===== config.mk =====
export PLATFORM = ihp-sg13g2
export DESIGN_NAME = uart_rx_flat
export DESIGN_NICKNAME = d
export VERILOG_FILES = /design/src/rtl/uart_rx_pkg.sv /design/src/rtl/uart_rx_if.sv /design/src/rtl/uart_rx_sync_ff.sv /design/src/rtl/uart_rx.sv /design/src/flat_wrapper.sv
export SDC_FILE = /design/constraint.sdc
export NUM_CORES = 1
export LEC_CHECK = 0
export ABC_AREA = 0
export ABC_CLOCK_PERIOD_IN_PS = 1600
export BUFFER_PORTS_ARGS = -buffer_cell sg13g2_buf_2
export CAP_MARGIN = 20
export CORE_UTILIZATION = 60
export DETAILED_ROUTE_END_ITERATION = 6
export PLACE_DENSITY = 0.88
export SETUP_SLACK_MARGIN = 0.05
export SLEW_MARGIN = 20
export SYNTH_ARGS = -nofsm -noshare
export SYNTH_HDL_FRONTEND = slang
export SYNTH_SLANG_ARGS = --single-unit

===== constraint.sdc =====
create_clock -name clk -period 1.6 [get_ports clk]
set_clock_uncertainty 0.15 [all_clocks]
set_input_delay 0.32 -clock clk [delete_from_list [all_inputs] [get_ports clk]]
set_output_delay 0.32 -clock clk [all_outputs]
set_load 0.005 [all_outputs]

===== src/rtl/uart_rx_pkg.sv =====
// Shared UART definitions: FSM state encoding, mid-bit sampling points
// and the 2-of-3 majority helper used by the receiver's bit voter.
package uart_rx_pkg;

    localparam logic [1:0] ST_IDLE  = 2'd0;
    localparam logic [1:0] ST_START = 2'd1;
    localparam logic [1:0] ST_DATA  = 2'd2;
    localparam logic [1:0] ST_STOP  = 2'd3;

    localparam int OVERSAMPLE_DEF = 16;
    localparam int SAMPLE_LO      = 7;
    localparam int SAMPLE_MID     = 8;
    localparam int SAMPLE_HI      = 9;

    // Last tick index of a bit period for a given oversampling ratio.
    function automatic int tick_last(input int os);
        return os - 1;
    endfunction

    localparam int TICK_LAST = tick_last(OVERSAMPLE_DEF);

    function automatic logic maj3(input logic a, input logic b, input logic c);
        return (a & b) | (a & c) | (b & c);
    endfunction

endpackage


===== src/rtl/uart_rx_if.sv =====
// UART receive-side bundle.
//   b_tick    : oversampling tick (master -> slave)
//   rx        : serial line, idle high (master -> slave)
//   rx_data   : last good byte (slave -> master)
//   rx_done   : 1-clk strobe, rx_data updated (slave -> master)
//   frame_err : 1-clk strobe, stop bit sampled low (slave -> master)
//   rx_busy   : receiver not idle (slave -> master)
interface uart_rx_if
    import uart_rx_pkg::*;
#(
    parameter int DATA_BITS = 8
);
    logic                 b_tick;
    logic                 rx;
    logic [DATA_BITS-1:0] rx_data;
    logic                 rx_done;
    logic                 frame_err;
    logic                 rx_busy;

    modport master (
        output b_tick, rx,
        input  rx_data, rx_done, frame_err, rx_busy
    );

    modport slave (
        input  b_tick, rx,
        output rx_data, rx_done, frame_err, rx_busy
    );
endinterface


===== src/rtl/uart_rx_sync_ff.sv =====
// Multi-flop synchroniser for an asynchronous single-bit input.
//   clk : sampling clock
//   rst : synchronous active-low reset, flops reset to 1 (line idle level)
//   d_i : asynchronous input
//   q_o : synchronised output, STAGES clk of latency
module sync_ff #(
    parameter int STAGES = 2
) (
    input  logic clk,
    input  logic rst,
    input  logic d_i,
    output logic q_o
);
    logic [STAGES-1:0] sync_q;

    always_ff @(posedge clk) begin
        if (!rst) sync_q <= '1;
        else      sync_q <= {sync_q[STAGES-2:0], d_i};
    end

    assign q_o = sync_q[STAGES-1];
endmodule


===== src/rtl/uart_rx.sv =====
// 8N1 UART receiver, 16x oversampled via b_tick, LSB first.
// Each bit is decided by a 2-of-3 vote of samples taken at ticks 7, 8, 9.
//   clk : system clock
//   rst : synchronous active-low reset
//   bus : uart_rx_if slave (b_tick, rx in; rx_data, rx_done, frame_err, rx_busy out)
module uart_rx
    import uart_rx_pkg::*;
#(
    parameter int DATA_BITS   = 8,
    parameter int OVERSAMPLE  = 16,
    parameter int SYNC_STAGES = 2
) (
    input  logic     clk,
    input  logic     rst,
    uart_rx_if.slave bus
);
    localparam int TW = $clog2(OVERSAMPLE);
    localparam int BW = $clog2(DATA_BITS);

    localparam logic [TW-1:0] T_LO   = TW'(SAMPLE_LO);
    localparam logic [TW-1:0] T_MID  = TW'(SAMPLE_MID);
    localparam logic [TW-1:0] T_HI   = TW'(SAMPLE_HI);
    localparam logic [TW-1:0] T_LAST = TW'(tick_last(OVERSAMPLE));
    localparam logic [BW-1:0] B_LAST = BW'(DATA_BITS - 1);

    logic rx_s;

    sync_ff #(.STAGES(SYNC_STAGES)) u_sync (
        .clk (clk),
        .rst (rst),
        .d_i (bus.rx),
        .q_o (rx_s)
    );

    logic [1:0]           state_q,  state_d;
    logic [TW-1:0]        tick_q,   tick_d;
    logic [BW-1:0]        bit_q,    bit_d;
    logic [DATA_BITS-1:0] shift_q,  shift_d;
    logic [DATA_BITS-1:0] data_q,   data_d;
    logic                 smp_lo_q, smp_lo_d;
    logic                 smp_mid_q, smp_mid_d;
    logic                 done_q,   done_d;
    logic                 ferr_q,   ferr_d;
    logic                 vote;

    // The third sample is the live rx_s on the tick-9 b_tick.
    assign vote = maj3(smp_lo_q, smp_mid_q, rx_s);

    always_comb begin
        state_d   = state_q;
        tick_d    = tick_q;
        bit_d     = bit_q;
        shift_d   = shift_q;
        data_d    = data_q;
        smp_lo_d  = smp_lo_q;
        smp_mid_d = smp_mid_q;
        done_d    = 1'b0;
        ferr_d    = 1'b0;

        if (state_q == ST_IDLE) begin
            // A b_tick coinciding with the start edge is deliberately not counted.
            tick_d = '0;
            if (!rx_s) state_d = ST_START;
        end else if (bus.b_tick) begin
            tick_d = tick_q + 1'b1;
            if (tick_q == T_LO)  smp_lo_d  = rx_s;
            if (tick_q == T_MID) smp_mid_d = rx_s;

            case (state_q)
                ST_START: begin
                    if (tick_q == T_HI && vote) begin
                        state_d = ST_IDLE;      // start bit was a glitch
                        tick_d  = '0;
                    end else if (tick_q == T_LAST) begin
                        state_d = ST_DATA;
                        tick_d  = '0;
                        bit_d   = '0;
                    end
                end
                ST_DATA: begin
                    if (tick_q == T_HI) shift_d = {vote, shift_q[DATA_BITS-1:1]};
                    if (tick_q == T_LAST) begin
                        tick_d = '0;
                        if (bit_q == B_LAST) state_d = ST_STOP;
                        else                 bit_d   = bit_q + 1'b1;
                    end
                end
                ST_STOP: begin
                    // Leave at mid stop bit so a back-to-back start edge is not missed.
                    if (tick_q == T_HI) begin
                        if (vote) begin
                            data_d = shift_q;
                            done_d = 1'b1;
                        end else begin
                            ferr_d = 1'b1;
                        end
                        state_d = ST_IDLE;
                        tick_d  = '0;
                    end
                end
                default: begin
                    state_d = ST_IDLE;
                    tick_d  = '0;
                end
            endcase
        end
    end

    always_ff @(posedge clk) begin
        if (!rst) begin
            state_q   <= ST_IDLE;
            tick_q    <= '0;
            bit_q     <= '0;
            shift_q   <= '0;
            data_q    <= '0;
            smp_lo_q  <= 1'b0;
            smp_mid_q <= 1'b0;
            done_q    <= 1'b0;
            ferr_q    <= 1'b0;
        end else begin
            state_q   <= state_d;
            tick_q    <= tick_d;
            bit_q     <= bit_d;
            shift_q   <= shift_d;
            data_q    <= data_d;
            smp_lo_q  <= smp_lo_d;
            smp_mid_q <= smp_mid_d;
            done_q    <= done_d;
            ferr_q    <= ferr_d;
        end
    end

    assign bus.rx_data   = data_q;
    assign bus.rx_done   = done_q;
    assign bus.frame_err = ferr_q;
    assign bus.rx_busy   = (state_q != ST_IDLE);
endmodule


===== src/flat_wrapper.sv =====
// flat-port wrapper written by rule: the top's interface ports become plain ports
module uart_rx_flat import uart_rx_pkg::*;
#(
    parameter int DATA_BITS   = 8,
    parameter int OVERSAMPLE  = 16,
    parameter int SYNC_STAGES = 2
)
  (clk, rst, bus_b_tick, bus_rx, bus_rx_data, bus_rx_done, bus_frame_err, bus_rx_busy);
  uart_rx_if #(.DATA_BITS(DATA_BITS)) bus_i ();
  input  logic clk;
  input  logic rst;
  input wire logic [$bits(bus_i.b_tick)-1:0] bus_b_tick;
  input wire logic [$bits(bus_i.rx)-1:0] bus_rx;
  output wire logic [$bits(bus_i.rx_data)-1:0] bus_rx_data;
  output wire logic [$bits(bus_i.rx_done)-1:0] bus_rx_done;
  output wire logic [$bits(bus_i.frame_err)-1:0] bus_frame_err;
  output wire logic [$bits(bus_i.rx_busy)-1:0] bus_rx_busy;
  assign bus_i.b_tick = bus_b_tick;
  assign bus_i.rx = bus_rx;
  assign bus_rx_data = bus_i.rx_data;
  assign bus_rx_done = bus_i.rx_done;
  assign bus_frame_err = bus_i.frame_err;
  assign bus_rx_busy = bus_i.rx_busy;
  uart_rx #(.DATA_BITS(DATA_BITS), .OVERSAMPLE(OVERSAMPLE), .SYNC_STAGES(SYNC_STAGES)) u_core (.clk(clk), .rst(rst), .bus(bus_i));
endmodule

==> results_dict.tcl, run 1 <==
set metrics [dict create \
    coreArea_sq_um 4410 \
    finalHoldViolations 0 \
    fin_nets 221 \
    area_growth_pct 14.2 \
    setup_tns_ns 0 \
    clk_pin_slew_ns 0.05 \
    ios 15 \
    tap_cells 0 \
    ant_nets 0 \
    netlist_instances 159 \
    cp_max_fo 6 \
    fillers 196 \
    clock_latency_ns 0.22 \
    postCtsHoldBufs 0 \
    dp_hpwl_um 3400 \
    drc 0 \
    p_per_area_nw_per_um2 414 \
    wl_per_cell_um 19.8 \
    hold_path.class "in -> reg" \
    fin_cells 216 \
    drive_gt1_frac 0.144 \
    setup_ws_ns 0.232 \
    crit_required_ns 1.13 \
    critPathCaptureType "output pin" \
    fp-row-count 17 \
    syn_area_sq_um 2860 \
    p_leak_nw 86.5 \
    rsz0062_at_grt "false" \
    firstDrtPassIters 4 \
    detail_route.vias_per_cell 5.60 \
    utilization 0.742 \
    yosys.area.top_type_share 0.530 \
    status "complete, no violations" \
    die_width_um 104 \
    antenna_cells 0 \
    cts_buffer_depth 2 \
    finalWeightedCongestion 0.455 \
    yosys_warnings 1 \
    cts_buffers 9 \
    drv_slew 0 \
    track_usage 0.0623 \
    syn_avg_cell_area_sq_um 18.0 \
    cts-root-buf "buf_2" \
    min_period_over_period 0.855 \
    ys_seq_elements 31 \
    num_vias 1210 \
    grt_overflow 0 \
    final-seq-area_sq_um 1520 \
    fmaxAchievable_mhz 731 \
    relSlewSlack 0.902 \
    initial_utilization 0.650 \
    use_metal4 0 \
    fp.dieH_um 104 \
    total_power_mw 1.36 \
    crit_type "reg -> out" \
    synth_top_area_cell "dfrbpq_1" \
    wl_metal3_um 1830 \
    ir_worst_vdd_v 0.00333 \
    antenna_found_initial 0 \
    wirelength_metal2_um 2330 \
    start_kind "flop" \
    dpl-instance-area_sq_um 3180 \
    multiInputGateArea_sq_um 1220 \
    cts.repair.resized 0 \
    clock-sinks 31 \
    first_iter_violations 59 \
    cts_tree "done" \
    design_area_sq_um 3270 \
    setup_viol 0 \
    grt_max_degree 9 \
    io_buffers 14 \
    grt_use_metal3 0.0909 \
    synth.distinct_cells 30 \
    synthTopCellsByArea "dfrbpq_1, and2_1, mux2_1" \
    whs_ns 0.105 \
    cts_setup_buffers 0 \
    period_minus_slack_ns 1.37 \
    pre_cts_slack_ns 0.158 \
    die_area_sq_um 10800 \
    grt_pass1_vias 1248 \
    tightest_slew_ns 0.245 \
    crit_arrival_ns 0.90 \
    grt_pass1_wl_um 7340 \
    htree_levels 3 \
    yosysSeqAreaShare 0.530 \
    dr_wl_metal4_um 120 \
    top_usage_layer "Metal2" \
    placedCellCount 206 \
    cap_violations 0 \
    use_metal2 0.169 \
    totalWireLength_um 4280 \
    drv_fanout 0 \
]
==> logic make-up (layout without fill, tap and decap cells) <==
group,after synthesis,after routing,synth area share
mux,10,10,0.0633
simple gates,80,80,0.267
buf+inv,11,38,0.0424
compound gates,22,22,0.0741
other cells,1,31,0.00253
xor+xnor,4,4,0.0203
flops,31,31,0.530
==> placed cells by master (no fill, tap or decap) <==
cell type,instances
dfrbpq_1,31
tiehi,31
buf_2,24
and2_1,22
nand2b_1,16
nand2_1,14
a21oi_1,11
mux2_1,10
buf_1,9
o21ai_1,7
nor2_1,5
inv_1,5
nand4_1,4
and4_1,3
xnor2_1,3
nand2_2,2
nor4_2,2
nor2b_1,2
or2_1,2
a22oi_1,2
nand3_1,2
nand2b_2,1
and3_1,1
and4_2,1
nand3b_1,1
nor3_1,1
a21o_1,1
a21oi_2,1
nor4_1,1
xor2_1,1
==> worst paths after layout <==
check | startpoint | to | slack (ns) | cells after the start
setup / recovery | u_core.state_q[1] | bus_rx_busy | 0.23 | 4
hold / removal | bus_rx | u_core.u_sync.sync_q[0] | 0.11 | 2
setup reg to reg | u_core.state_q[0] | u_core.bus.rx_data[1] | 0.26 | 5
hold reg to reg | u_core.u_sync.sync_q[0] | u_core.u_sync.sync_q[1] | 0.13 | 1
==> cell usage after synthesis, drive strengths merged <==
cell type	count
tiehi	1
nand3b	1
nand2	16
a22oi	2
dfrbpq	31
nand2b	17
nor2b	2
inv	4
xor2	1
and4	4
nor3	1
and2	22
nand4	4
nand3	2
a21oi	12
mux2	10
and3	1
o21ai	7
a21o	1
nor4	3
xnor2	3
nor2	5
buf	7
or2	2
==> metal layers <==
layer,vias to the layer above,share of wire
Metal1,641,-
Metal2,539,0.54
Metal3,30,0.43
Metal4,0,0.028
Metal5,-,0
==> critical path, cell delays in order, from the launching register on <==
cell and delay [ns]:
dfrbpq_1 0.24, buf_1 0.15, nor2_1 0.06, inv_1 0.11, buf_2 0.11
==> layout make-up <==
cell class,count,area share
multi-input cells,116,0.372
flip-flops and latches,31,0.464
clock buffers,9,0.0250
clock inverters,1,0.00166
inverters,4,0.00666
repair buffers,24,0.0616
tie cells,31,0.0688
==> sequential cells by signal, summed over array words and instances (netlist names) <==
name,count
u_core.state_q,2
u_core.bus.rx_done,1
u_core.smp_lo_q,1
u_core.bus.rx_data,8
u_core.shift_q,8
u_core.bit_q,3
u_core.u_sync.sync_q,2
u_core.bus.frame_err,1
u_core.smp_mid_q,1
u_core.tick_q,4
==> report_power, final <==
part	switching [mW]	total, mW	internal, mW
Sequential	0.00316	1.05	1.04
Combinational	0.0250	0.0353	0.0103
Clock	0.162	0.274	0.112
Total	0.190	1.36	1.17
No activity file was read; power rests on OpenSTA's default activity.
==> run 2, diff against run 1 <==
--- a/config.mk
+++ b/config.mk
@@ -11,7 +11,7 @@
 export CAP_MARGIN = 20
 export CORE_UTILIZATION = 60
 export DETAILED_ROUTE_END_ITERATION = 6
-export PLACE_DENSITY = 0.88
+export PLACE_DENSITY = 0.87
 export SETUP_SLACK_MARGIN = 0.05
 export SLEW_MARGIN = 20
 export SYNTH_ARGS = -nofsm -noshare
==> results_dict.tcl, run 2 (same netlist as run 1, synthesis figures left out) <==
set metrics [dict create \
    min_period_over_period 0.861 \
    ant_nets 0 \
    area_growth_pct 13.9 \
    fp.dieH_um 104 \
    cts_buffer_depth 2 \
    critPathCaptureType "output pin" \
    wl_per_cell_um 18.7 \
    hold_path.class "in -> reg" \
    status "complete, no violations" \
    grt_max_degree 9 \
    crit_slowest_cell "dfrbpq_1" \
    fin_nets 220 \
    fmaxAchievable_mhz 726 \
    htree_levels 3 \
    grt_pass1_vias 1197 \
    postCtsHoldBufs 0 \
    layout_common_cells "dfrbpq_1, tiehi, buf_2" \
    drc 0 \
    fp-row-count 17 \
    drv_fanout 0 \
    setup_viol 0 \
    track_usage 0.0580 \
    clock-sinks 31 \
    setup_tns_ns 0 \
    cp_max_fo 6 \
    io_buffers 14 \
    initial_utilization 0.650 \
    fin_cells 215 \
    tightest_slew_ns 0.244 \
    cts-root-buf "buf_2" \
    crit_arrival_ns 0.91 \
    p_per_area_nw_per_um2 415 \
    first_iter_violations 53 \
    num_vias 1146 \
    final-seq-area_sq_um 1520 \
    die_area_sq_um 10800 \
    start_kind "flop" \
    cap_violations 0 \
    coreArea_sq_um 4410 \
    worstPathCellList "buf_1, nor2_1, inv_1, buf_2" \
    ir_worst_vdd_v 0.00460 \
    rsz0062_at_grt "false" \
    cts_buffers 9 \
    setup_ws_ns 0.223 \
    ios 15 \
    die_width_um 104 \
    wirelength_metal2_um 2120 \
    grt_pass1_wl_um 6700 \
    fillers 211 \
    cts_setup_buffers 0 \
    dr_wl_metal4_um 71 \
    totalWireLength_um 4010 \
    finalWeightedCongestion 0.455 \
    detail_route.vias_per_cell 5.33 \
    dp_hpwl_um 3050 \
    tap_cells 0 \
    wl_metal3_um 1830 \
    firstDrtPassIters 4 \
    period_minus_slack_ns 1.38 \
    pre_cts_slack_ns 0.172 \
    drv_slew 0 \
    antenna_found_initial 0 \
    crit_type "reg -> out" \
    drive_gt1_frac 0.144 \
    relSlewSlack 0.903 \
    grt_overflow 0 \
    p_leak_nw 83.6 \
    dpl-instance-area_sq_um 3180 \
    crit_required_ns 1.13 \
    placedCellCount 205 \
    design_area_sq_um 3260 \
    cts_tree "done" \
    finalHoldViolations 0 \
    clock_latency_ns 0.23 \
    multiInputGateArea_sq_um 1220 \
    cpPeakStageDelay_ns 0.22 \
    antenna_cells 0 \
    clk_pin_slew_ns 0.05 \
    cts.repair.resized 0 \
]
-- run 2: area by class of cell --
class	count	share of cell area
Multi-Input combinational cell	116	0.373
Tie cell	31	0.0689
Clock buffer	9	0.0250
Sequential cell	31	0.465
Inverter	4	0.00667
Timing Repair Buffer	23	0.0595
Clock inverter	1	0.00167
-- run 2: metal layers --
layer	GRT usage	part of all wire	vias to the layer above
Metal1	-	-	642
Metal2	0.152	0.53	484
Metal3	0.0878	0.45	20
Metal4	0	0.018	0
Metal5	0	0	-
-- run 2: per-stage QoR --
stage	hold slack [ns]	utilization	total power, mW
2_1_floorplan	0.103	-	1.08
3_3_place_gp	0.105	0.720	1.09
3_5_place_dp	0.107	0.720	1.09
4_1_cts	0.0899	0.740	1.36
5_1_grt	0.0713	0.740	1.40
6_report	0.104	0.740	1.36
-- run 2: path summary, 6_finish.rpt --
check / slack, ns / start / end / depth (start not counted)
max reg2reg: 0.28 / u_core.tick_q[2] / u_core.bus.rx_data[0] / 5
min: 0.10 / bus_rx / u_core.u_sync.sync_q[0] / 2
max: 0.22 / u_core.state_q[1] / bus_rx_busy / 4
min reg2reg: 0.12 / u_core.u_sync.sync_q[0] / u_core.u_sync.sync_q[1] / 1
-- run 2: where the power goes --
group          switching, mW  total, mW  internal [mW]
sequential           0.00308       1.05           1.04
clock                  0.163      0.275          0.112
combinational         0.0242     0.0341        0.00989
-- run 2: worst max-delay path: cells and delay by family (launching register included) --
| family | cells | cell delay [ns] |
|---|---|---|
| buffers and inverters | 3 | 0.35 |
| AND/OR/NAND/NOR | 1 | 0.10 |
| flip-flops | 1 | 0.22 |
==> run 3, diff against run 2 <==
--- a/config.mk
+++ b/config.mk
@@ -9,11 +9,11 @@
 export ABC_CLOCK_PERIOD_IN_PS = 1600
 export BUFFER_PORTS_ARGS = -buffer_cell sg13g2_buf_2
 export CAP_MARGIN = 20
+export CORE_MARGIN = 20
 export CORE_UTILIZATION = 60
 export DETAILED_ROUTE_END_ITERATION = 6
 export PLACE_DENSITY = 0.87
 export SETUP_SLACK_MARGIN = 0.05
-export SLEW_MARGIN = 20
 export SYNTH_ARGS = -nofsm -noshare
 export SYNTH_HDL_FRONTEND = slang
 export SYNTH_SLANG_ARGS = --single-unit
==> results_dict.tcl, run 3 (same netlist as run 1, synthesis figures left out) <==
set metrics [dict create \
    cpPeakStageDelay_ns 0.28 \
    fillers 199 \
    worst-path-stages 5 \
    start_kind "flop" \
    setup_tns_ns 0 \
    crit_required_ns 1.56 \
    tightest_slew_ns 0.220 \
    grt_pass1_vias 1212 \
    first_iter_violations 45 \
    cts_buffers 9 \
    crit_slowest_cell "dfrbpq_1" \
    p_per_area_nw_per_um2 417 \
    detail_route.vias_per_cell 5.55 \
    finalWeightedCongestion 0.515 \
    cts_setup_buffers 0 \
    drc 0 \
    setup_viol 0 \
    num_vias 1194 \
    wl_per_cell_um 19.5 \
    p_leak_nw 85.6 \
    fmaxAchievable_mhz 733 \
    clk_pin_slew_ns 0.06 \
    hold_path.class "in -> reg" \
    crit_type "reg -> reg" \
    worstPathCellList "inv_1, nor4_2, and3_1, buf_2, mux2_1" \
    htree_levels 3 \
    wirelength_metal2_um 2220 \
    clock-sinks 31 \
    ant_nets 0 \
    cp_max_fo 8 \
    wl_metal3_um 1820 \
    total_power_mw 1.36 \
    drv_slew 0 \
    postCtsHoldBufs 0 \
    initial_utilization 0.650 \
    cts_buffer_depth 2 \
    relSlewSlack 0.912 \
    cp_num_buf_inv 2 \
    critPathCaptureType "flop" \
    io_buffers 14 \
    grt_pass1_wl_um 6920 \
    crit_arrival_ns 1.33 \
    grt_max_degree 9 \
    period_minus_slack_ns 1.36 \
    antenna_found_initial 0 \
    layout_common_cells "dfrbpq_1, tiehi, buf_2" \
    cap_violations 0 \
    totalWireLength_um 4200 \
    firstDrtPassIters 4 \
    hold_depth 2 \
    drive_gt1_frac 0.144 \
    tap_cells 0 \
    area_growth_pct 13.9 \
    rsz0062_at_grt "false" \
    crit_family "simple AND/OR/NAND/NOR gates" \
    top_layer "Metal4" \
    fp.dieH_um 109 \
    clock_latency_ns 0.24 \
    cts.repair.resized 0 \
    finalHoldViolations 0 \
    reg2regPathDepth 5 \
    ios 15 \
    track_usage 0.0528 \
    status "complete, no violations" \
    cts_tree "done" \
    ir_worst_vdd_v 0.00318 \
    fin_nets 220 \
    placedCellCount 205 \
    dr_wl_metal4_um 157 \
    die_width_um 109 \
    antenna_cells 0 \
    die_area_sq_um 11900 \
    min_period_over_period 0.852 \
    coreArea_sq_um 4410 \
    ff2ff_setup_slack_ns 0.24 \
    drv_fanout 0 \
    cts-root-buf "buf_2" \
    fp-row-count 17 \
    fin_cells 215 \
    dp_hpwl_um 3240 \
    grt_overflow 0 \
]
==> run 3: cell counts in the layout (fill, tap and decap cells not counted) <==
No cell type changed its count.
==> run 3: path summary, 6_finish.rpt <==
kind | start | endpoint
setup / recovery | u_core.state_q[0] | u_core.bus.rx_data[2]
hold / removal | bus_rx | u_core.u_sync.sync_q[0]
setup reg to reg | u_core.state_q[0] | u_core.bus.rx_data[2]
hold reg to reg | u_core.u_sync.sync_q[0] | u_core.u_sync.sync_q[1]
==> run 3: routing by layer <==
metal / vias to the layer above / GRT usage
Metal4: 0 / 0
Metal5: - / 0
Metal3: 38 / 0.0791
Metal2: 517 / 0.140
Metal1: 639 / -
==> run 3: layout make-up <==
cell class / instances / area, sq um / share of cell area
inverter: 4 / 21.8 / 0.00667
clock inverter: 1 / 5.44 / 0.00167
tie: 31 / 225 / 0.0689
sequential: 31 / 1520 / 0.465
clock buffer: 9 / 81.6 / 0.0250
multi-input combinational: 116 / 1220 / 0.373
timing repair buffer: 23 / 194 / 0.0595
==> run 3: power by group <==
part,switching (mW),internal (mW)
Clock,0.166,0.112
Combinational,0.0248,0.00989
Sequential,0.00338,1.04
Total,0.195,1.16
==> run 3: through the flow <==
step | setup WS (ns) | utilization | instance area (sq um) | hold slack (ns)
6_report | 0.236 | 0.740 | 3260 | 0.0982
5_1_grt | 0.172 | 0.740 | 3260 | 0.0703
3_3_place_gp | 0.209 | 0.720 | 3180 | 0.105
2_1_floorplan | 0.421 | - | 3080 | 0.103
3_5_place_dp | 0.162 | 0.720 | 3180 | 0.113
4_1_cts | 0.251 | 0.740 | 3260 | 0.0867
